--- config.mk ---
export PLATFORM = ihp-sg13g2
export DESIGN_NAME = rd53_tx_frame_mux
export DESIGN_NICKNAME = d
export VERILOG_FILES = /design/src/rtl/rd53_tx_frame_mux.sv
export SDC_FILE = /design/constraint.sdc
export NUM_CORES = 1
export LEC_CHECK = 0
export BUFFER_PORTS_ARGS = -buffer_cell sg13g2_buf_2
export CAP_MARGIN = 10
export CORE_MARGIN = 20
export CORE_UTILIZATION = 45
export CTS_CLUSTER_DIAMETER = 80
export DETAILED_ROUTE_END_ITERATION = 8
export GPL_ROUTABILITY_DRIVEN = 0
export SYNTH_ARGS = -nofsm -noshare
export SYNTH_HDL_FRONTEND = slang
export SYNTH_HIERARCHICAL = 1
export SYNTH_SLANG_ARGS = --single-unit
--- constraint.sdc ---
create_clock -name clk -period 2.23 [get_ports clk]
set_input_delay 0.3345 -clock clk [delete_from_list [all_inputs] [get_ports clk]]
set_output_delay 0.3345 -clock clk [all_outputs]
set_load 0.005 [all_outputs]
--- src/rtl/rd53_tx_frame_mux.sv ---
// rd53_tx_frame_mux: NUM_CH word streams, each with its own FIFO, round-robin
// merged onto one registered transceiver word bus. Cycles with no payload
// carry a comma idle word, and a K-character sync burst is inserted at a
// fixed period.

// Per-channel FIFO. When full, it drops the incoming word and flags it.
module rd53_tx_frame_mux_fifo #(
  parameter int DATA_W = 16,
  parameter int DEPTH  = 16
) (
  input  logic              clk,
  input  logic              rst_n,
  input  logic              wr_vld,
  input  logic [DATA_W-1:0] wr_data,
  input  logic              rd_en,
  output logic              wr_rdy,
  output logic              empty,
  output logic [DATA_W-1:0] rd_data,
  output logic              drop
);
  localparam int AW = $clog2(DEPTH);
  localparam int CW = AW + 1;

  logic [DATA_W-1:0] mem [DEPTH];
  logic [AW-1:0]     wr_ptr, rd_ptr;
  logic [CW-1:0]     count;
  logic              wr_en;

  // Ready comes from the registered count, so a full FIFO refuses a write
  // even in a cycle where it is popped.
  assign wr_rdy  = (count != CW'(DEPTH));
  assign empty   = (count == '0);
  assign wr_en   = wr_vld & wr_rdy;
  assign drop    = wr_vld & ~wr_rdy;
  assign rd_data = mem[rd_ptr];

  // Pointers wrap naturally because DEPTH is a power of 2. The count is
  // unchanged on a simultaneous read and write.
  always_ff @(posedge clk or negedge rst_n) begin
    if (!rst_n) begin
      wr_ptr <= '0;
      rd_ptr <= '0;
      count  <= '0;
    end else begin
      if (wr_en) wr_ptr <= wr_ptr + 1'b1;
      if (rd_en) rd_ptr <= rd_ptr + 1'b1;
      case ({wr_en, rd_en})
        2'b10:   count <= count + 1'b1;
        2'b01:   count <= count - 1'b1;
        default: ;
      endcase
    end
  end

  // Storage array. It has no reset because the pointers alone define what is valid.
  always_ff @(posedge clk) begin
    if (wr_en) mem[wr_ptr] <= wr_data;
  end
endmodule

module rd53_tx_frame_mux #(
  parameter int                    DATA_W      = 16,
  parameter int                    NUM_CH      = 4,
  parameter int                    DEPTH       = 16,
  parameter int                    SYNC_PERIOD = 1024,
  parameter int                    SYNC_LEN    = 4,
  parameter logic [DATA_W-1:0]     IDLE_WORD   = 16'h00BC,
  parameter logic [DATA_W/8-1:0]   IDLE_K      = 2'b01,
  parameter logic [DATA_W-1:0]     SYNC_WORD   = 16'hBCBC,
  localparam int                   CH_W        = (NUM_CH > 1) ? $clog2(NUM_CH) : 1
) (
  input  logic                     clk,
  input  logic                     rst_n,
  input  logic [NUM_CH*DATA_W-1:0] in_data,
  input  logic [NUM_CH-1:0]        in_valid,
  output logic [NUM_CH-1:0]        in_ready,
  input  logic                     out_en,
  output logic [DATA_W-1:0]        tx_data,
  output logic [DATA_W/8-1:0]      tx_charisk,
  output logic                     tx_valid,
  output logic [CH_W-1:0]          tx_ch,
  output logic [NUM_CH-1:0]        ovf,
  input  logic                     clr_ovf
);
  localparam int K_W  = DATA_W / 8;
  localparam int SC_W = (SYNC_PERIOD > 1) ? $clog2(SYNC_PERIOD) : 1;
  localparam int BC_W = $clog2(SYNC_LEN) + 1;

  typedef enum logic [1:0] {INIT_SYNC, RUN, SYNC} state_t;

  state_t                         state, state_nxt;
  logic [SC_W-1:0]                sync_cnt, sync_nxt;
  logic [BC_W-1:0]                burst_cnt, burst_nxt;
  logic [CH_W-1:0]                last_grant, lg_nxt, gnt, ch_nxt;
  logic                           any_req, vld_nxt;
  logic [DATA_W-1:0]              data_nxt;
  logic [K_W-1:0]                 k_nxt;
  logic [NUM_CH-1:0]              empty, pop, drop;
  logic [NUM_CH-1:0][DATA_W-1:0]  head;

  for (genvar c = 0; c < NUM_CH; c++) begin : g_ch
    rd53_tx_frame_mux_fifo #(.DATA_W(DATA_W), .DEPTH(DEPTH)) u_fifo (
      .clk     (clk),
      .rst_n   (rst_n),
      .wr_vld  (in_valid[c]),
      .wr_data (in_data[c*DATA_W +: DATA_W]),
      .rd_en   (pop[c]),
      .wr_rdy  (in_ready[c]),
      .empty   (empty[c]),
      .rd_data (head[c]),
      .drop    (drop[c])
    );
  end

  // Round-robin search. Pick the first non-empty channel after last_grant.
  always_comb begin
    int              idx_i;
    logic [CH_W-1:0] idx;
    any_req = 1'b0;
    gnt     = last_grant;
    idx_i   = 0;
    idx     = '0;
    for (int i = 1; i <= NUM_CH; i++) begin
      idx_i = (int'(last_grant) + i) % NUM_CH;
      idx   = CH_W'(idx_i);
      if (!any_req && !empty[idx]) begin
        any_req = 1'b1;
        gnt     = idx;
      end
    end
  end

  // Next state and next output word. When out_en is low, everything freezes
  // and the output is idle.
  always_comb begin
    state_nxt = state;
    sync_nxt  = sync_cnt;
    burst_nxt = burst_cnt;
    lg_nxt    = last_grant;
    ch_nxt    = tx_ch;
    pop       = '0;
    data_nxt  = IDLE_WORD;
    k_nxt     = IDLE_K;
    vld_nxt   = 1'b0;
    if (out_en) begin
      case (state)
        INIT_SYNC, SYNC: begin
          data_nxt = SYNC_WORD;
          k_nxt    = '1;
          if (burst_cnt == BC_W'(SYNC_LEN - 1)) begin
            state_nxt = RUN;
            burst_nxt = '0;
            sync_nxt  = '0;
          end else begin
            burst_nxt = burst_cnt + 1'b1;
          end
        end
        default: begin
          if (any_req) begin
            pop[gnt] = 1'b1;
            data_nxt = head[gnt];
            k_nxt    = '0;
            vld_nxt  = 1'b1;
            ch_nxt   = gnt;
            lg_nxt   = gnt;
          end
          if (sync_cnt == SC_W'(SYNC_PERIOD - 1)) begin
            state_nxt = SYNC;
            sync_nxt  = '0;
          end else begin
            sync_nxt = sync_cnt + 1'b1;
          end
        end
      endcase
    end
  end

  // Registers for the state, the counters and the transmit word. A sticky
  // overflow set wins over clr_ovf.
  always_ff @(posedge clk or negedge rst_n) begin
    if (!rst_n) begin
      state      <= INIT_SYNC;
      sync_cnt   <= '0;
      burst_cnt  <= '0;
      last_grant <= CH_W'(NUM_CH - 1);
      tx_data    <= IDLE_WORD;
      tx_charisk <= IDLE_K;
      tx_valid   <= 1'b0;
      tx_ch      <= '0;
      ovf        <= '0;
    end else begin
      state      <= state_nxt;
      sync_cnt   <= sync_nxt;
      burst_cnt  <= burst_nxt;
      last_grant <= lg_nxt;
      tx_data    <= data_nxt;
      tx_charisk <= k_nxt;
      tx_valid   <= vld_nxt;
      tx_ch      <= ch_nxt;
      ovf        <= (clr_ovf ? '0 : ovf) | drop;
    end
  end
endmodule

--- ihp-sg13g2_excerpts/config.mk ---
# From ihp-sg13g2/config.mk (excerpt)
# The design's config.mk overrides what is set with ?=.
export DONT_USE_CELLS += \
sg13g2_lgcp_1 \
sg13g2_sighold \
sg13g2_slgcp_1 \
sg13g2_dfrbp_2
export IO_PLACER_V ?= Metal2
export IO_PLACER_H ?= Metal3
export MIN_ROUTING_LAYER    ?= Metal2
export MAX_ROUTING_LAYER    ?= Metal5
--- ihp-sg13g2_excerpts/tech.lef ---
# From ihp-sg13g2/lef/sg13g2_tech.lef (excerpt)
LAYER Metal2
  TYPE ROUTING ;
  DIRECTION VERTICAL ;
  PITCH 0.48 ;
  WIDTH 0.20 ;
END Metal2
LAYER Metal3
  TYPE ROUTING ;
  DIRECTION HORIZONTAL ;
  PITCH 0.42 ;
  WIDTH 0.20 ;
END Metal3
LAYER Metal4
  TYPE ROUTING ;
  DIRECTION VERTICAL ;
  PITCH 0.48 ;
  WIDTH 0.20 ;
END Metal4
LAYER Metal5
  TYPE ROUTING ;
  DIRECTION HORIZONTAL ;
  PITCH 0.42 ;
  WIDTH 0.20 ;
END Metal5
# From ihp-sg13g2/lef/sg13g2_stdcell.lef (excerpt)
SITE CoreSite
  CLASS CORE ;
  SIZE 0.48 BY 3.78 ;
END CoreSite
--- ihp-sg13g2_excerpts/setRC.tcl ---
# From ihp-sg13g2/setRC.tcl (excerpt)
# Resistance in kohm and capacitance in pF, per um of wire. Final timing uses extracted values instead.
set_layer_rc -layer Metal2 -resistance 2.53519E-03 -capacitance 1.69121E-04
set_layer_rc -layer Metal3 -resistance 1.54329E-03 -capacitance 1.82832E-04
set_layer_rc -layer Metal4 -resistance 6.31424E-04 -capacitance 1.66454E-04
set_layer_rc -layer Metal5 -resistance 6.84051E-04 -capacitance 8.57431E-05
set_wire_rc -signal -resistance 2.07259E-03 -capacitance 1.73072E-04
set_wire_rc -clock -resistance 2.48603E-03 -capacitance 1.44812E-04
--- ihp-sg13g2_excerpts/cells.lib ---
/* An excerpt, not the whole library; the values are those that the flow read. It holds, for a
   selection of cell families, the type with the most instances after synthesis of run 1. Some cells
   of the worst setup path after synthesis of run 1 are included. Delay tables are given for some
   arcs of that path, cut to the rows and columns near its slews and loads. Where several tables fit
   an arc's edges, the slowest sets its delay; tables that set no delay on this path are left out.
   Other cells, attributes and tables are omitted. */
/* ihp-sg13g2/lib/sg13g2_stdcell_typ_1p20V_25C.lib */
library (sg13g2_stdcell_typ_1p20V_25C) {
  delay_model : table_lookup;
  capacitive_load_unit (1,pf);
  leakage_power_unit : "1pW";
  time_unit : "1ns";
  voltage_unit : "1V";
  nom_temperature : 25;
  nom_voltage : 1.2;
  operating_conditions (sg13g2_stdcell_typ_1p20V_25C) {
    process : 1;
    temperature : 25;
    voltage : 1.2;
  }
  lu_table_template (TIMING_DELAY_7x7ds1) {
    variable_1 : input_net_transition;
    variable_2 : total_output_net_capacitance;
  }
  cell (sg13g2_a221oi_1) {
    area : 14.5152;
    pin (Y) {
      direction : "output";
      function : "!((A1*A2)+(B1*B2)+C1)";
      timing () {
        related_pin : "C1";
        timing_sense : negative_unate;
        timing_type : combinational;
        when : "(!A1 * !A2 * B1 * !B2)";
        cell_fall (TIMING_DELAY_7x7ds1) {
          index_1 ("0.0186, 0.0966, 0.174");
          index_2 ("0.001, 0.0234");
          values ( \
            "0.0251661, 0.0766591", \
            "0.0502462, 0.123242", \
            "0.0637931, 0.158347" \
          );
        }
      }
    }
    pin (A1) {
      direction : "input";
      capacitance : 0.00296655;
    }
    pin (A2) {
      direction : "input";
      capacitance : 0.00300247;
    }
    pin (B1) {
      direction : "input";
      capacitance : 0.00292453;
    }
    pin (B2) {
      direction : "input";
      capacitance : 0.00302059;
    }
    pin (C1) {
      direction : "input";
      capacitance : 0.0028559;
    }
  }
  cell (sg13g2_and2_1) {
    area : 9.072;
    pin (X) {
      direction : "output";
      function : "(A*B)";
      timing () {
        related_pin : "A";
        timing_sense : positive_unate;
        timing_type : combinational;
        cell_rise (TIMING_DELAY_7x7ds1) {
          index_1 ("0.0186, 0.0966, 0.174");
          index_2 ("0.001, 0.0234, 0.039");
          values ( \
            "0.0662975, 0.135082, 0.178785", \
            "0.0984872, 0.168245, 0.211872", \
            "0.119611, 0.190195, 0.234048" \
          );
        }
      }
    }
    pin (A) {
      direction : "input";
      capacitance : 0.00254256;
    }
    pin (B) {
      direction : "input";
      capacitance : 0.00253612;
    }
  }
  cell (sg13g2_buf_1) {
    area : 7.2576;
    cell_leakage_power : 110.317;
    pin (X) {
      direction : "output";
      function : "A";
    }
    pin (A) {
      direction : "input";
      capacitance : 0.00226339;
    }
  }
  cell (sg13g2_buf_4) {
    area : 14.5152;
    pin (X) {
      direction : "output";
      function : "A";
      timing () {
        related_pin : "A";
        timing_sense : positive_unate;
        timing_type : combinational;
        cell_rise (TIMING_DELAY_7x7ds1) {
          index_1 ("0.0966, 0.174, 0.3294");
          index_2 ("0.001, 0.0936");
          values ( \
            "0.112562, 0.189354", \
            "0.142069, 0.221334", \
            "0.186016, 0.270647" \
          );
        }
      }
    }
    pin (A) {
      direction : "input";
      capacitance : 0.00370215;
    }
  }
  cell (sg13g2_dfrbpq_1) {
    area : 48.9888;
    cell_leakage_power : 510.516;
    pin (Q) {
      direction : "output";
      function : "IQ";
    }
    pin (CLK) {
      direction : "input";
      capacitance : 0.00276968;
    }
    pin (D) {
      direction : "input";
      capacitance : 0.00141962;
    }
    pin (RESET_B) {
      direction : "input";
      capacitance : 0.00508666;
    }
    ff (IQ,IQN) {
      clear : "RESET_B'";
      clocked_on : "CLK";
      next_state : "D";
    }
  }
  cell (sg13g2_mux2_1) {
    area : 18.144;
    cell_leakage_power : 246.339;
    pin (X) {
      direction : "output";
      function : "(!S*A0)+(S*A1)";
    }
    pin (A0) {
      direction : "input";
      capacitance : 0.00278055;
    }
    pin (A1) {
      direction : "input";
      capacitance : 0.00288461;
    }
    pin (S) {
      direction : "input";
      capacitance : 0.00505031;
    }
  }
  cell (sg13g2_nand2_1) {
    area : 7.2576;
    cell_leakage_power : 81.2456;
    pin (Y) {
      direction : "output";
      function : "!(A*B)";
      timing () {
        related_pin : "A";
        timing_sense : negative_unate;
        timing_type : combinational;
        cell_rise (TIMING_DELAY_7x7ds1) {
          index_1 ("0.0186, 0.0966, 0.174");
          index_2 ("0.001, 0.0234");
          values ( \
            "0.022718, 0.0868603", \
            "0.0437056, 0.129513", \
            "0.0541793, 0.163308" \
          );
        }
      }
    }
    pin (A) {
      direction : "input";
      capacitance : 0.00288593;
    }
    pin (B) {
      direction : "input";
      capacitance : 0.00297812;
    }
  }
  cell (sg13g2_nor2b_1) {
    area : 9.072;
    pin (Y) {
      direction : "output";
      function : "!(A+!B_N)";
      timing () {
        related_pin : "A";
        timing_sense : negative_unate;
        timing_type : combinational;
        cell_rise (TIMING_DELAY_7x7ds1) {
          index_1 ("0.0966, 0.174");
          index_2 ("0.001, 0.0234");
          values ( \
            "0.0582541, 0.20336", \
            "0.0706163, 0.236802" \
          );
        }
      }
    }
    pin (A) {
      direction : "input";
      capacitance : 0.00292348;
    }
    pin (B_N) {
      direction : "input";
      capacitance : 0.00226593;
    }
  }
  cell (sg13g2_o21ai_1) {
    area : 9.072;
    cell_leakage_power : 126.64;
    pin (Y) {
      direction : "output";
      function : "!((A1+A2)*B1)";
      timing () {
        related_pin : "A1";
        timing_sense : negative_unate;
        timing_type : combinational;
        cell_fall (TIMING_DELAY_7x7ds1) {
          index_1 ("0.0186, 0.0966");
          index_2 ("0.001, 0.0234, 0.039");
          values ( \
            "0.0463427, 0.141384, 0.206096", \
            "0.0732122, 0.176555, 0.241735" \
          );
        }
      }
    }
    pin (A1) {
      direction : "input";
      capacitance : 0.00337155;
    }
    pin (A2) {
      direction : "input";
      capacitance : 0.0033406;
    }
    pin (B1) {
      direction : "input";
      capacitance : 0.00320963;
    }
  }
  cell (sg13g2_or4_2) {
    area : 16.3296;
    pin (X) {
      direction : "output";
      function : "(A+B+C+D)";
      timing () {
        related_pin : "A";
        timing_sense : positive_unate;
        timing_type : combinational;
        cell_fall (TIMING_DELAY_7x7ds1) {
          index_1 ("0.0186, 0.0966, 0.174");
          index_2 ("0.001, 0.0468");
          values ( \
            "0.231704, 0.337034", \
            "0.257882, 0.363022", \
            "0.277402, 0.382876" \
          );
        }
      }
    }
    pin (A) {
      direction : "input";
      capacitance : 0.00256792;
    }
    pin (B) {
      direction : "input";
      capacitance : 0.00249513;
    }
    pin (C) {
      direction : "input";
      capacitance : 0.0024635;
    }
    pin (D) {
      direction : "input";
      capacitance : 0.00237806;
    }
  }
}
## Yosys cells after proc, flatten, opt, wreduce, memory -nomap -nowiden

Memories as Yosys holds them, arrays and structs flattened.
Index checks and enable logic that the tools add are counted.

| storage, ports and cells | value |
|---|---|
| register bits after elaboration | 94 |
| bits in latches | 0 |
| bits in writable memories | 1024 |
| bits in read-only memories | 0 |
| output and inout bits | 29 |
| word-level logic and storage cells | 159 |
| memories | 4 |

| operators by class | value |
|---|---|
| add/subtract/negate cells | 22 |
| $mul | 0 |
| divide/modulo/power cells | 0 |
| $lt $le $gt $ge | 6 |
| equality and inequality tests | 16 |
| shifts and indexed selects | 0 |
| multiplexer cells | 52 |
| bitwise logic cells | 14 |
| reductions and logical operators | 24 |

Memories:

| name | words | width | rd ports | clocked after Yosys merged registers in | wr ports | line | RTL |
|---|---|---|---|---|---|---|---|
| g_ch[0].u_fifo.mem | 16 | 16 | 1 | 0 | 1 | 24 | `logic [DATA_W-1:0] mem [DEPTH];` |
| g_ch[1].u_fifo.mem | 16 | 16 | 1 | 0 | 1 | 24 |  |
| g_ch[2].u_fifo.mem | 16 | 16 | 1 | 0 | 1 | 24 |  |
| g_ch[3].u_fifo.mem | 16 | 16 | 1 | 0 | 1 | 24 |  |

Operators with widths:

| kind | number |
|---|---|
| 16-bit 2-to-1 mux | 4 |
| 5-bit case mux with 2 select lines | 4 |
| 4-bit by 1-bit adder with 4-bit output (second input constant) | 8 |
| 16-bit binary-select mux with 2-bit select | 1 |
| 10-bit 2-to-1 mux | 3 |
| 1-bit 2-to-1 mux | 21 |
| 5-bit by 1-bit adder with 5-bit output (second input constant) | 4 |
| 5-bit logical NOT | 4 |
| 5-bit != test (second input constant) | 4 |
| 5-bit by 1-bit subtractor with 5-bit output (second input constant) | 4 |
| 2-bit 2-to-1 mux | 9 |
| 4-bit 2-to-1 mux | 4 |
| 2-bit by 3-bit less-than comparator with 1-bit output (second input constant) | 5 |
| 10-bit by 1-bit adder with 10-bit output (second input constant) | 1 |
| 10-bit equality test (second input constant) | 1 |
| 2-bit equality test (second input constant) | 5 |
| 2-bit nonzero test | 5 |
| 1-bit AND | 8 |
| 1-bit binary-select mux with 2-bit select | 4 |
| 2-bit by 1-bit equality test with 1-bit output (second input constant) | 4 |
| 3-bit AND reduction | 2 |
| 1-bit logical NOT | 5 |
| 1-bit inverter | 5 |
| 2-bit by 1-bit adder with 2-bit output (second input constant) | 2 |
| 12 further kinds | 17 |

## Depth between registers and ports, before layout

Gate-level depths: netlist of run 1.

| logic depth | value |
|---|---|
| depth in word-level cells | 21 |
| mapped depth | 16 |

## Hierarchy

The synthesis of run 1 kept the hierarchy.

Modules (own cells, without submodules):

| module | times used | cells an instance | area each (µm²) | seq. area each (µm²) |
|---|---|---|---|---|
| rd53_tx_frame_mux_fifo at g_ch[1].u_fifo | 1 | 926 | 23695.6 | 13178.0 |
| rd53_tx_frame_mux_fifo at g_ch[2].u_fifo | 1 | 860 | 23682.7 | 13178.0 |
| rd53_tx_frame_mux_fifo at g_ch[3].u_fifo | 1 | 905 | 23521.4 | 13178.0 |
| rd53_tx_frame_mux_fifo at g_ch[0].u_fifo | 1 | 828 | 23014.6 | 13178.0 |
| rd53_tx_frame_mux | 1 | 193 | 3822.9 | 2008.5 |

## Worst setup path after synthesis of run 1

Ideal clock, no wire load.

| path | value |
|---|---|
| path type | register to register |
| start | reg g_ch[0].u_fifo.count[0] |
| end | reg g_ch[1].u_fifo.count[4] |
| setup time | 118 ps |
| data arrival time | 1935 ps |
| required time | 2112 ps |
| path slack | 176 ps |
| cell stages (with the launch flop) | 17 |
| period minus slack after synthesis | 2054 ps |
| path through | dfrbpq_1 -> buf_16 -> or4_2 -> nor2_1 -> and2_1 -> a221oi_1 -> a22oi_1 -> buf_2 -> buf_4 -> nor3_1 -> buf_1 -> nor2b_1 -> and3_1 -> buf_1 -> and3_1 -> o21ai_1 -> nand2_1 |

| on the way | value |
|---|---|
| cells in the longest elaborated chain, start to end | 21 |

RTL lines:

| what | line | RTL |
|---|---|---|
| start: declaration | 26 | `logic [CW-1:0] count;` |
| start signal: assignment | 48 | `2'b10: count <= count + 1'b1;` |
| start signal: assignment | 49 | `2'b01: count <= count - 1'b1;` |
| 5-bit logical NOT (*) | 32 | `assign empty = (count == '0);` |
| via empty[0] | 98 | `logic [NUM_CH-1:0] empty, pop, drop;` |
| 1-bit binary-select mux with 2-bit select | 126 | `if (!any_req && !empty[idx]) begin` |
| 1-bit 2-to-1 mux (not written as such) | 126 |  |
| 1-bit logical NOT | 126 |  |
| 1-bit logical AND | 126 |  |
| 1-bit 2-to-1 mux | 126 |  |
| 1-bit logical NOT | 126 |  |
| [7 not listed] | -- |  |
| 1-bit 2-to-1 mux (not written as such) | 160 | `pop[gnt] = 1'b1;` |
| 1-bit demux with 2-bit select | 160 |  |
| 4-bit 2-to-1 mux (*) | 159 | `if (any_req) begin` |
| 4-bit 2-to-1 mux (*) | 146 | `case (state)` |
| 4-bit 2-to-1 mux (*) | 145 | `if (out_en) begin` |
| via pop[1] | 98 |  |
| 2-bit by 1-bit equality test with 1-bit output / 2-bit equality test (equally long branches) | 47 | `case ({wr_en, rd_en})` |
| 5-bit case mux with 2 select lines / 2-bit nonzero test (equally long branches) | -- |  |
| end signal: assignment | 48 |  |
| end signal: assignment | 49 |  |
| end: declaration | 26 |  |

Mark *: on every way through the listed nets, which the timed path passes. The rest lies on a longest branch. The select of a mux whose other input is x is not followed.
A chain may end at the register's enable or synchronous reset.

## Worst setup path in the final report of run 1

| path | value |
|---|---|
| start | reg g_ch[3].u_fifo.count[0] |
| end | reg g_ch[2].u_fifo.count[4] |

| on the way | value |
|---|---|
| cells in the longest elaborated chain, start to end | 21 |

RTL lines:

| what | line |
|---|---|
| start: declaration | 26 |
| start signal: assignment | 48 |
| start signal: assignment | 49 |
| 5-bit logical NOT (*) | 32 |
| via empty[3] | 98 |
| 1-bit binary-select mux with 2-bit select | 126 |
| 1-bit 2-to-1 mux (not written as such) | 126 |
| 1-bit logical NOT | 126 |
| 1-bit logical AND | 126 |
| 1-bit 2-to-1 mux | 126 |
| 1-bit logical NOT | 126 |
| [7 not listed] | -- |
| 1-bit 2-to-1 mux (not written as such) | 160 |
| 1-bit demux with 2-bit select | 160 |
| 4-bit 2-to-1 mux (*) | 159 |
| 4-bit 2-to-1 mux (*) | 146 |
| 4-bit 2-to-1 mux (*) | 145 |
| via pop[2] | 98 |
| 2-bit by 1-bit equality test with 1-bit output / 2-bit equality test (equally long branches) | 47 |
| 5-bit case mux with 2 select lines / 2-bit nonzero test (equally long branches) | -- |
| end signal: assignment | 48 |
| end signal: assignment | 49 |
| end: declaration | 26 |

Marked as above.

## The excerpt's cells in the synthesized netlist of run 1

Cells by type:

| library cell | number | area (µm²) |
|---|---|---|
| dfrbpq_1 | 1117 | 54720.5 |
| mux2_1 | 1053 | 19105.6 |
| buf_1 | 173 | 1255.6 |
| o21ai_1 | 115 | 1043.3 |
| nand2_1 | 107 | 776.6 |
| buf_4 | 42 | 609.6 |
| nor2b_1 | 36 | 326.6 |
| and2_1 | 24 | 217.7 |
| a221oi_1 | 17 | 246.8 |
| or4_2 | 1 | 16.3 |
| other types (37) | 1027 | 19418.6 |
| total | 3712 | 97737.2 |

## Worst setup path after synthesis of run 1, arc by arc

Ideal clock, no wire load.

| launch | value |
|---|---|
| path type | register to register |
| clock arrival at the launching flip-flop | 0.0000 ns |

Arcs:

| library cell | pins | transitions | input transition (ns) | load (pF) | cell delay (ns) |
|---|---|---|---|---|---|
| dfrbpq_1 | CLK -> Q | rise -> fall | 0.0000 | 0.0168 | 0.1839 |
| buf_16 | A -> X | fall -> fall | 0.0597 | 0.0285 | 0.0876 |
| or4_2 | A -> X | fall -> fall | 0.0227 | 0.0092 | 0.2518 |
| nor2_1 | B -> Y | fall -> rise | 0.0624 | 0.0080 | 0.0916 |
| and2_1 | A -> X | rise -> rise | 0.0900 | 0.0091 | 0.1211 |
| a221oi_1 | C1 -> Y | rise -> fall | 0.0518 | 0.0054 | 0.0479 |
| a22oi_1 | B2 -> Y | fall -> rise | 0.0901 | 0.0027 | 0.0847 |
| buf_2 | A -> X | rise -> rise | 0.0676 | 0.0560 | 0.1633 |
| buf_4 | A -> X | rise -> rise | 0.1229 | 0.0333 | 0.1497 |
| nor3_1 | B -> Y | rise -> fall | 0.0534 | 0.0022 | 0.0431 |
| buf_1 | A -> X | fall -> fall | 0.0445 | 0.0296 | 0.1330 |
| nor2b_1 | A -> Y | fall -> rise | 0.0983 | 0.0120 | 0.1300 |
| and3_1 | C -> X | rise -> rise | 0.1258 | 0.0023 | 0.1443 |
| buf_1 | A -> X | rise -> rise | 0.0307 | 0.0122 | 0.0877 |
| and3_1 | C -> X | rise -> rise | 0.0595 | 0.0035 | 0.1265 |
| o21ai_1 | A1 -> Y | rise -> fall | 0.0343 | 0.0028 | 0.0597 |
| nand2_1 | A -> Y | fall -> rise | 0.0388 | 0.0014 | 0.0294 |

| at the end point | value |
|---|---|
| data arrival time | 1.9353 ns |
| required time | 2.1118 ns |
| path slack | 0.1765 ns |

==> Implementation_results.wiki, run 1 <==
{| class="wikitable"
! Metric !! Value
|-
| Status || complete, but fails checks
|-
| Violated checks || max-fanout violations
|-
| Final setup skew || 11.5 ps
|-
| Metal4 Routed Length || 2680 um
|-
| Type of element launching the critical path || flip-flop
|-
| Tap cells || 0
|-
| Wire per inst || 35.5 um
|-
| Die width || 506 um
|-
| Chain of cells forming the critical path || nor4_2 -> and2_1 -> nor2_1 -> o21ai_1 -> nand3_1 -> nor2_1 -> and2_1 -> buf_1 -> nor2b_2 -> nand4_1 -> nand2b_1 -> mux2_1
|-
| DRC marker count from the first detailed-route iteration || 1,457
|-
| Kind of cell adding the most delay to the critical path || simple AND/OR/NAND/NOR gates
|-
| Antenna viol nets, final || 0
|-
| Area occupied by multi-input gates || around 0.036 mm^2
|-
| Total Wirelength || 183,000 um
|-
| Vias per inst || slightly above 6
|-
| Number of top-level pins || 101
|-
| Number of diodes || 0
|-
| Max-capacitance violation count || 0
|-
| First-pass GRT wire length || 268,000 um
|-
| Delay contributed by the slowest stage of the critical path || 240 ps
|-
| Share of the clock period used by the worst path || 0.939
|-
| Final nets || 5,196
|-
| Shortest clock period the worst path allows after layout || 2090 ps
|-
| Overflow left after global routing || 0
|-
| Detail Route Metal3 WL || 86,000 um
|-
| Total routing usage reported by global routing || 0.0903
|-
| Fraction of layout cells with a size suffix above 1 || 0.0994
|-
| Chip height || 506 um
|-
| Standard cell with the maximum stage delay on the critical path || sg13g2_dfrbpq_1
|-
| Layout-stage area growth over the synthesis result || 15.9%
|-
| Final setup vio count || 0
|-
| Mean Syn Cell Area || between 20 and 30 um^2
|-
| Worst Tran Pin Value || 855 ps
|-
| Path class of the lowest-slack min-delay path || primary input to flip-flop
|-
| Flip-flop and latch count after synthesis || 1,117
|-
| Critical path endpoint category || flip-flop
|-
| Overall die area || 0.256 mm^2
|-
| Area of the mapped netlist || 0.0977 mm^2
|-
| Clock latency on the worst-skew pair || 420 ps
|-
| Maximum operating frequency || 478 MHz
|-
| Via count of the first global-routing pass || roughly 34,000
|-
| CTS tree || done
|-
| Number of unique standard cell types used by synthesis || 47
|-
| Placed wire-length estimate after detailed placement || between 100,000 and 150,000 um
|-
| Worst-path fanout max || 8
|-
| Endpoints failing hold || 0
|-
| Fill cell count || between 10,000 and 15,000
|-
| Placed Instance Area || slightly above 0.1 mm^2
|-
| CP Buf/Inv Count || 1
|-
| Most common flop cell mapped by yosys || sg13g2_dfrbpq_1
|-
| Finished Core Util || 0.528
|-
| Req. time, crit path || approximately 2500 ps
|-
| Number of buffer cells added on primary ports || 100
|-
| Number of clock sinks seen by CTS || between 1,000 and 1,500
|-
| Area of the placeable core || 0.215 mm^2
|-
| Worst vdd rail ir drop || between 10 and 15 mV
|-
| Initial antenna violation count || 1
|-
| Number of optimization iterations in the first detailed-route pass || 5
|-
| YS warnings || 7
|-
| Initial Utilization || 0.455
|-
| CP Data Arrival Time || 2390 ps
|-
| Sequential Area || 0.0547 mm^2
|-
| Final-layout setup total negative slack || 0 ps
|-
| Clock transition at the registers of the reported paths || 30 ps
|-
| Maximum number of pins on one net before global-route repair || 17
|-
| Deepest level of the CTS H-tree || 5
|-
| Post-Synthesis Cells || 3,712
|-
| Max-fanout violation count || 1
|-
| Number of rows created at floorplan || 122
|-
| Classification of the worst setup path || flip-flop to flip-flop
|-
| Sequential area share after synthesis || 0.560
|-
| Root Driver || sg13g2_buf_16
|-
| Final routed DRC violation total || 0
|-
| Final non-filler cell area || 0.113 mm^2
|-
| Final Max Tran Viols || 0
|-
| Max-Slew Margin vs Limit || 0.659
|-
| Leakage power of the design || roughly 7200 nW
|-
| Number of clock buffers inserted by TritonCTS || 191
|-
| Clock Tree Buf Depth || 4
|-
| Pwr/cell area || 758 mW/mm^2
|-
| DR vias || around 31,000
|-
| Length of routed wiring on Metal2 || ~94,000 um
|}
==> state kept, by name, summed over array words and instances, names as in the netlist, 3 cells and up <==
| name | cells |
|---|---|
| g_ch.u_fifo/count | 20 |
| sync_cnt | 10 |
| g_ch.u_fifo/wr_ptr | 16 |
| g_ch.u_fifo/mem | 1024 |
| g_ch.u_fifo/rd_ptr | 16 |
| burst_cnt | 3 |
| tx_data | 16 |
| ovf | 4 |
==> power by group <==
part           internal [W]  switching, W  total [W]
Sequential           0.0401       0.00360     0.0437
Combinational        0.0129       0.00938     0.0223
Clock                0.0134       0.00641     0.0199
==> worst register-to-register path: stages, from the launching register on <==
cell	delay, ps
sg13g2_dfrbpq_1	240
sg13g2_nor4_2	240
sg13g2_and2_1	170
sg13g2_nor2_1	60
sg13g2_o21ai_1	110
sg13g2_nand3_1	190
sg13g2_nor2_1	160
sg13g2_and2_1	140
sg13g2_buf_1	180
sg13g2_nor2b_2	190
sg13g2_nand4_1	130
sg13g2_nand2b_1	60
sg13g2_mux2_1	90
==> through the flow <==
stage / instances / setup WS (ps) / hold WS, ps / total power [W]
floorplan: 4732 / 176 / 271 / 0.0605
global placement: 4924 / 198 / 283 / 0.0659
detailed placement: 4924 / 118 / 292 / 0.0663
CTS: 5141 / 82.3 / 2.94 / 0.0863
global route: 5143 / -35.7 / 4.00 / 0.0894
finish: 5143 / 137 / 115 / 0.0859
==> final timing paths <==
path	from	endpoint	slack (ps)	cells after the start
setup / recovery	g_ch[3].u_fifo/count[0]	g_ch[2].u_fifo/count[4]	140	12
hold / removal	in_data[9]	g_ch[0].u_fifo/mem[15][9]	110	2
setup reg to reg	g_ch[3].u_fifo/count[0]	g_ch[2].u_fifo/count[4]	140	12
hold reg to reg	sync_cnt[9]	sync_cnt[9]	300	2
max in group asynchronous	rst_n	g_ch[0].u_fifo/wr_ptr[0]	1400	3
min in group asynchronous	rst_n	burst_cnt[2]	250	1
==> layout make-up <==
type                    instances  area share
clock buffers                 207      0.0825
clock inverters                 5    0.000368
inverters                      47     0.00248
multi-input cells            2137       0.321
flip-flops and latches       1117       0.483
tie cells                    1024      0.0656
repair buffers                606      0.0446
==> synthesized netlist by cell type (9+ instances only) <==
library cell,count,area [um^2]
sg13g2_nand2_2,10,109
sg13g2_buf_16,36,1630
sg13g2_a22oi_1,73,792
sg13g2_nor4_2,10,218
sg13g2_nand3_1,66,599
sg13g2_a21oi_1,37,336
sg13g2_nor2b_1,36,327
sg13g2_mux2_1,1053,19100
sg13g2_mux4_1,223,8500
sg13g2_buf_4,42,610
sg13g2_xor2_1,12,174
sg13g2_dlygate4sd2_1,10,145
sg13g2_nor3_1,14,127
sg13g2_o21ai_1,115,1040
sg13g2_buf_8,92,2170
sg13g2_mux2_2,36,719
sg13g2_buf_2,54,490
sg13g2_nand4_1,26,283
sg13g2_nor3_2,10,163
sg13g2_nand2b_1,75,680
sg13g2_a221oi_1,17,247
sg13g2_xnor2_1,42,610
sg13g2_a21o_1,9,114
sg13g2_nand2_1,107,777
sg13g2_and2_1,24,218
sg13g2_inv_1,41,223
sg13g2_or2_1,15,136
sg13g2_nor2_1,91,660
sg13g2_dfrbpq_1,1117,54700
sg13g2_buf_1,173,1260
==> per-layer routing <==
layer / vias to the layer above / global-route usage / share of wire
Metal1: 16322 / - / -
Metal5: - / 0 / 0.00078
Metal4: 12 / 0.00133 / 0.015
Metal2: 14582 / 0.208 / 0.51
Metal3: 382 / 0.156 / 0.47
==> timing repair <==
item / in CTS / in global routing
resized for setup: 0 / 3
endpoints found under the setup margin: 0 / 10
hold endpoints to repair: 9 / 0
hold buffers: 5 / 0
setup buffers: 0 / 2
==> cells by family after synthesis <==
group	synth area share
compound gates	0.0269
xor+xnor	0.00802
buf+inv	0.0674
flops	0.560
mux	0.290
other cells	0.000297
simple gates	0.0477
==> cell usage in the layout, fill, tap and decap left out, types with 66 or more instances in the layout <==
cell type / synthesis / layout
sg13g2_a22oi_1: 73 / 73
sg13g2_buf_1: 173 / 397
sg13g2_buf_16: 36 / 205
sg13g2_buf_2: 54 / 180
sg13g2_dfrbpq_1: 1117 / 1117
sg13g2_mux2_1: 1053 / 1053
sg13g2_mux4_1: 223 / 223
sg13g2_nand2_1: 107 / 107
sg13g2_nand2b_1: 75 / 75
sg13g2_nand3_1: 66 / 66
sg13g2_nor2_1: 91 / 90
sg13g2_o21ai_1: 115 / 115
sg13g2_tiehi: 4 / 1024
No activity file was read; power rests on OpenSTA's default activity.
==> inputs of run 2 (changes only) <==
Settings changed: CELL_PAD_IN_SITES_DETAIL_PLACEMENT set to 1, CELL_PAD_IN_SITES_GLOBAL_PLACEMENT set to 1, CORE_MARGIN 20 to not set, PLACE_DENSITY_LB_ADDON set to 0.1.
==> Implementation_results.wiki, run 2 (same netlist as run 1, synthesis figures left out) <==
{| class="wikitable"
! Metric !! Value
|-
| Status || complete, but fails checks
|-
| Violated checks || max-fanout violations
|-
| Number of top-level pins || 101 (unchanged)
|-
| Layout-stage area growth over the synthesis result || 15.8% (about the same)
|-
| Area of the placeable core || 0.215 mm^2 (unchanged)
|-
| Max FFs per register || 1,024 (unchanged)
|-
| Largest registers in the final layout || g_ch.u_fifo/mem (1024), g_ch.u_fifo/count (20)
|-
| Startpoint of the worst register-to-register path || g_ch[0].u_fifo/count[2]
|-
| Number of clock buffers inserted by TritonCTS || 191 (unchanged)
|-
| Req. time, crit path || 2530 ps (about the same)
|-
| Classification of the worst setup path || flip-flop to flip-flop
|-
| Hold_sp || in_data[42]
|-
| CP Buf/Inv Count || 0 (-1)
|-
| Critical path endpoint category || flip-flop
|-
| Pwr/cell area || 763 mW/mm^2 (+0.63%)
|-
| Final nets || 5,187 (-0.17%)
|-
| Maximum number of pins on one net before global-route repair || 17 (unchanged)
|-
| Wire per inst || 37.7 um (+6.2%)
|-
| Vias per inst || 6.03 (-0.97%)
|-
| Clock latency on the worst-skew pair || 420 ps (about the same)
|-
| Fill cell count || 12,459 (+14%)
|-
| Deepest level of the CTS H-tree || 5 (unchanged)
|-
| Root Driver || sg13g2_buf_16
|-
| Endpoints failing hold || 0 (unchanged)
|-
| Final Max Tran Viols || 0 (unchanged)
|-
| DR vias || 30,940 (-1.1%)
|-
| Number of rows created at floorplan || 122 (unchanged)
|-
| Final routed DRC violation total || 0 (unchanged)
|-
| Sequential Area || 0.0547 mm^2 (unchanged)
|-
| Cells after DPL || 4,915 (-0.18%)
|-
| Timing startpoint of the critical path || g_ch[0].u_fifo/count[2]
|-
| Shortest clock period the worst path allows after layout || 2050 ps (-47.6 ps)
|-
| Final non-filler cell area || 0.113 mm^2 (about the same)
|-
| Number of clock sinks seen by CTS || 1,117 (unchanged)
|-
| Tap cells || 0 (unchanged)
|-
| Die width || 501 um (-0.99%)
|-
| Final setup skew || 14.7 ps (+3.29 ps)
|-
| Register containing the most flip-flops in the final layout || g_ch.u_fifo/mem
|-
| Antenna viol nets, final || 0 (unchanged)
|-
| Number of buffer cells added on primary ports || 100 (unchanged)
|-
| CP Data Arrival Time || 2340 ps (-50 ps)
|-
| First-pass GRT wire length || 285,000 um (+6.0%)
|-
| Number of diodes || 0 (unchanged)
|-
| CTS tree || done
|-
| Number of optimization iterations in the first detailed-route pass || 5 (unchanged)
|-
| Pre-CTS setup slack || 99.6 ps (-18.7 ps)
|-
| Max-fanout violation count || 1 (unchanged)
|-
| Worst-path fanout max || 8 (unchanged)
|-
| Share of the clock period used by the worst path || 0.917 (-0.0213)
|-
| Type of element launching the critical path || flip-flop
|-
| Standard cell with the maximum stage delay on the critical path || sg13g2_or4_2
|-
| Non-Filler Instances || 5,134 (-0.17%)
|-
| Overflow left after global routing || 0 (unchanged)
|-
| Placed wire-length estimate after detailed placement || 144,000 um (+5.7%)
|-
| Path class of the lowest-slack min-delay path || primary input to flip-flop
|-
| Finished Core Util || 0.527 (about the same)
|-
| Max-capacitance violation count || 0 (unchanged)
|-
| Leakage power of the design || 6780 nW (-5.8%)
|-
| Kind of cell adding the most delay to the critical path || simple AND/OR/NAND/NOR gates
|-
| Final setup vio count || 0 (unchanged)
|-
| Number of logic stages on the critical path including buffering || 11 (-1)
|-
| Chip height || 501 um (-0.99%)
|-
| Initial Utilization || 0.455 (unchanged)
|-
| Delay contributed by the slowest stage of the critical path || 290 ps (+50 ps)
|-
| Total Wirelength || 194,000 um (+6.0%)
|-
| Max-Slew Margin vs Limit || 0.768 (+0.110)
|-
| Most used cells in the layout excluding fill and tap cells || sg13g2_dfrbpq_1, sg13g2_mux2_1, sg13g2_tiehi
|-
| Most frequent standard cell in the layout excluding fill and tap cells || sg13g2_dfrbpq_1
|-
| Fraction of layout cells with a size suffix above 1 || 0.0989 (-0.000410)
|-
| Area occupied by multi-input gates || 0.0364 mm^2 (about the same)
|-
| Cell depth of the worst flop-to-flop path || 11 (-1)
|-
| Worst Tran Pin Value || 580 ps (-275 ps)
|-
| Number of instances on the worst hold path || 2 (unchanged)
|-
| Maximum operating frequency || 489 MHz (+2.3%)
|-
| Worst vdd rail ir drop || 12.9 mV (-4.5%)
|-
| Total routing usage reported by global routing || 0.0987 (+0.00843)
|-
| Overall die area || 0.251 mm^2 (-2.0%)
|-
| Placed Instance Area || 0.104 mm^2 (about the same)
|-
| Chain of cells forming the critical path || or4_2 -> nor2_1 -> and2_1 -> nand2_1 -> nand3_1 -> nor2_1 -> and2_1 -> nor2b_1 -> nand4_1 -> xnor2_1 -> mux2_1
|-
| Worst Setup Slack, final || 185 ps (+47.6 ps)
|-
| Clock transition at the registers of the reported paths || 20 ps (about the same)
|-
| Via count of the first global-routing pass || 34,805 (+1.5%)
|-
| Initial antenna violation count || 2 (+1)
|-
| Clock Tree Buf Depth || 4 (unchanged)
|-
| Total power after layout || 0.0864 W (+0.57%)
|-
| DRC marker count from the first detailed-route iteration || 1,143 (-22%)
|}
==> run 2: metrics by stage <==
step | hold slack (ps) | TNS, ps
finish | 115 | 0
global route | 2.10 | -4.63
CTS | 2.60 | 0
detailed placement | 288 | 0
global placement | 285 | 0
floorplan | 271 | 0
==> run 2: worst paths after layout <==
kind                                             endpoint  slack, ps
max in group asynchronous        g_ch[1].u_fifo/wr_ptr[1]       1480
worst max-delay path              g_ch[2].u_fifo/count[4]        180
worst min register to register               burst_cnt[2]        290
worst max register to register    g_ch[2].u_fifo/count[4]        180
min in group asynchronous         g_ch[3].u_fifo/count[4]        180
worst min-delay path            g_ch[2].u_fifo/mem[8][10]        110
==> run 2: area by class of cell <==
type	instances	share of cell area
clock inverters	5	0.000337
inverters	47	0.00248
flip-flops and latches	1117	0.483
multi-input cells	2137	0.322
clock buffers	207	0.0827
repair buffers	597	0.0440
tie cells	1024	0.0656
==> run 2: repair_timing <==
item                                    CTS  global route
hold endpoints to repair                  0             0
endpoints found under the setup margin    0             9
resized for setup                         0             1
setup buffers                             0             7
hold buffers                              0             0
==> run 2: metal layers <==
metal,wire [um],share of wire,global-route usage
Metal4,1350,0.0070,0.000328
Metal5,28,0.00014,0
Metal3,91200,0.47,0.170
Metal2,101000,0.52,0.229
==> run 2: where the power goes <==
part	internal [W]	switching (W)	total [W]
clock	0.0135	0.00647	0.0199
combinational	0.0130	0.00973	0.0227
sequential	0.0401	0.00362	0.0438
==> inputs of run 3 (changes only) <==
Settings changed: CORE_UTILIZATION 45 to 40.
==> Implementation_results.wiki, run 3 (same netlist as run 1, synthesis figures left out) <==
{| class="wikitable"
! Metric !! Value
|-
| Status || complete, but fails checks
|-
| Violated checks || max-fanout violations
|-
| Maximum operating frequency || 497 MHz (+1.6%)
|-
| Fraction of layout cells with a size suffix above 1 || 0.103 (+0.00421)
|-
| Register containing the most flip-flops in the final layout || g_ch.u_fifo/mem
|-
| Number of buffer cells added on primary ports || 100 (unchanged)
|-
| Leakage power of the design || 8510 nW (+25%)
|-
| Maximum number of pins on one net before global-route repair || 17 (unchanged)
|-
| CP Data Arrival Time || 2320 ps (-20 ps)
|-
| Antenna viol nets, final || 0 (unchanged)
|-
| Worst hold slack || 115 ps (-0.247 ps)
|-
| Final nets || 5,229 (+0.81%)
|-
| Final non-filler cell area || 0.114 mm^2 (+0.61%)
|-
| Combinational share of power || 0.265 (+0.002)
|-
| Largest registers in the final layout || g_ch.u_fifo/mem (1024), g_ch.u_fifo/count (20)
|-
| Placed Instance Area || 0.104 mm^2 (+0.25%)
|-
| Switching component of the power || 0.0200 W (+1.1%)
|-
| Fill cell count || 14,579 (+17%)
|-
| Die width || 529 um (+5.6%)
|-
| Timing startpoint of the critical path || g_ch[0].u_fifo/count[2]
|-
| Total routing usage reported by global routing || 0.0911 (-0.00766)
|-
| Root Driver || sg13g2_buf_16
|-
| First-pass GRT wire length || 290,000 um (+1.8%)
|-
| Internal power || 0.0668 W (+0.40%)
|-
| Most frequent standard cell in the layout excluding fill and tap cells || sg13g2_dfrbpq_1
|-
| DRC marker count from the first detailed-route iteration || 1,090 (-4.6%)
|-
| RSZ-0062 raised after global routing || no
|-
| Area occupied by multi-input gates || 0.0364 mm^2 (about the same)
|-
| Worst-path fanout max || 7 (-1)
|-
| Max-Slew Margin vs Limit || 0.608 (-0.161)
|-
| Max-fanout violation count || 1 (unchanged)
|-
| Layout-stage area growth over the synthesis result || 16.6%
|-
| Max FFs per register || 1,024 (unchanged)
|-
| Number of rows created at floorplan || 130 (+6.6%)
|-
| Final setup vio count || 0 (unchanged)
|-
| Chip height || 529 um (+5.6%)
|-
| Startpoint of the worst register-to-register path || g_ch[0].u_fifo/count[2]
|-
| Clock latency on the worst-skew pair || 430 ps (about the same)
|-
| Req. time, crit path || 2540 ps (about the same)
|-
| Wire per inst || 38.3 um (+1.5%)
|-
| Share of the clock period used by the worst path || 0.903 (-0.0144)
|-
| Worst vdd rail ir drop || 15.4 mV (+19%)
|-
| Number of clock buffers inserted by TritonCTS || 192 (+0.52%)
|-
| Clock Tree Buf Depth || 4 (unchanged)
|-
| Number of instances on the worst hold path || 2 (unchanged)
|-
| Vias per inst || 6.00 (-0.45%)
|-
| Area of the placeable core || 0.243 mm^2 (+13%)
|-
| Final setup skew || 12.1 ps (-2.61 ps)
|-
| Pwr/cell area || 763 mW/mm^2 (about the same)
|-
| Number of optimization iterations in the first detailed-route pass || 4 (-1)
|-
| Type of element launching the critical path || flip-flop
|-
| Reg power frac || 0.503 (-0.003)
|-
| Net switching fraction of the power || 0.231 (+0.00123)
|-
| Initial Utilization || 0.403 (-0.0525)
|-
| Hold_sp || in_data[38]
|-
| CTS tree || done
|-
| Number of diodes || 0 (unchanged)
|-
| Max-capacitance violation count || 0 (unchanged)
|-
| Path class of the lowest-slack min-delay path || primary input to flip-flop
|-
| Proportion of power drawn by the clock network || 0.232 (about the same)
|-
| Final Max Tran Viols || 0 (unchanged)
|-
| Via count of the first global-routing pass || 35,263 (+1.3%)
|-
| Sequential Area || 0.0547 mm^2 (unchanged)
|-
| Reg2Reg Setup Slack || 220 ps (+30 ps)
|-
| Tap cells || 0 (unchanged)
|-
| Placed wire-length estimate after detailed placement || 148,000 um (+2.7%)
|-
| Deepest level of the CTS H-tree || 5 (unchanged)
|-
| Clock transition at the registers of the reported paths || 30 ps (about the same)
|-
| DR vias || 31,113 (+0.56%)
|-
| Cell depth of the worst flop-to-flop path || 12 (+1)
|-
| Number of clock sinks seen by CTS || 1,117 (unchanged)
|-
| Total Wirelength || 199,000 um (+2.6%)
|-
| Most used cells in the layout excluding fill and tap cells || sg13g2_dfrbpq_1, sg13g2_mux2_1, sg13g2_tiehi
|-
| Critical path endpoint category || flip-flop
|-
| Final routed DRC violation total || 0 (unchanged)
|-
| Number of top-level pins || 101 (unchanged)
|-
| Initial antenna violation count || 1 (-1)
|-
| Overall die area || 0.280 mm^2 (+12%)
|-
| Destination of the worst register-to-register timing path || g_ch[3].u_fifo/count[4]
|-
| Shortest clock period the worst path allows after layout || 2010 ps (-32.1 ps)
|-
| Endpoints failing hold || 0 (unchanged)
|-
| Classification of the worst setup path || flip-flop to flip-flop
|-
| Overflow left after global routing || 0 (unchanged)
|-
| Worst Tran Pin Value || 984 ps (+403 ps)
|-
| Worst Hold Endpoint || g_ch[2].u_fifo/mem[8][6]
|-
| Final-layout setup total negative slack || 0 ps (unchanged)
|}
[run 3: changes by cell type in the layout (fill, tap and decap cells not counted), sizes merged]
cell / delta
dlygate4sd3: +19
buf: +25
inv: +8
[run 3: worst max-delay path, stage by stage, from the launching register on]
cell and delay [ps]:
sg13g2_dfrbpq_1 230, sg13g2_or4_2 280, sg13g2_nor2_1 130, sg13g2_and2_1 150
sg13g2_a221oi_1 60, sg13g2_and2_1 110, sg13g2_a21o_1 110, sg13g2_nor3_1 160
sg13g2_buf_1 220, sg13g2_nand2_1 130, sg13g2_nor2_1 110, sg13g2_mux2_1 120
sg13g2_mux2_1 90
[run 3: final cells by class]
type / count / share of cell area
tie cells: 1024 / 0.0652
inverters: 47 / 0.00247
clock buffers: 210 / 0.0830
flip-flops and latches: 1117 / 0.480
multi-input cells: 2137 / 0.320
clock inverters: 13 / 0.000701
repair buffers: 638 / 0.0486
[run 3: power groups by stage]
stage / sequential (W) / clock [W] / combinational, W
after floorplan: 0.0423 / 0 / 0.0182
after global placement: 0.0440 / 0 / 0.0230
after detailed placement: 0.0441 / 0 / 0.0232
after CTS: 0.0438 / 0.0204 / 0.0234
after global routing: 0.0445 / 0.0212 / 0.0251
final: 0.0437 / 0.0202 / 0.0230
[run 3: through the flow]
step                      power, W  worst slack, ps   util  std cells
final                       0.0869              217  0.469       5186
after global routing        0.0908             18.7  0.469       5186
after CTS                   0.0877              118  0.469       5181
after detailed placement    0.0672              140  0.429       4939
after global placement      0.0669              195  0.429       4939
after floorplan             0.0605              176      -       4732
[run 3: worst max-delay path by stage]
stage	endpoint	slack (ps)	cells after the start
6_report	g_ch[3].u_fifo/count[4]	220	12
5_1_grt	g_ch[3].u_fifo/count[2]	20	11
4_1_cts	g_ch[1].u_fifo/count[3]	120	10
3_5_place_dp	g_ch[1].u_fifo/count[3]	140	10
3_3_place_gp	g_ch[2].u_fifo/count[2]	200	11
2_1_floorplan	g_ch[1].u_fifo/count[4]	180	16
[run 3: metal layers]
metal	vias to the layer above	GRT usage	wire length, um
Metal2	14561	0.207	102000
Metal1	16406	-	-
Metal4	0	0.000264	1240
Metal5	-	0	0
Metal3	146	0.160	95400
[run 3: timing repair]
| action | 4_1_cts | 5_1_grt |
|---|---|---|
| endpoints found under the setup margin | 0 | 13 |
| hold buffers | 19 | 0 |
| hold endpoints to repair | 22 | 0 |
| setup buffers | 0 | 5 |
| resized for setup | 0 | 1 |
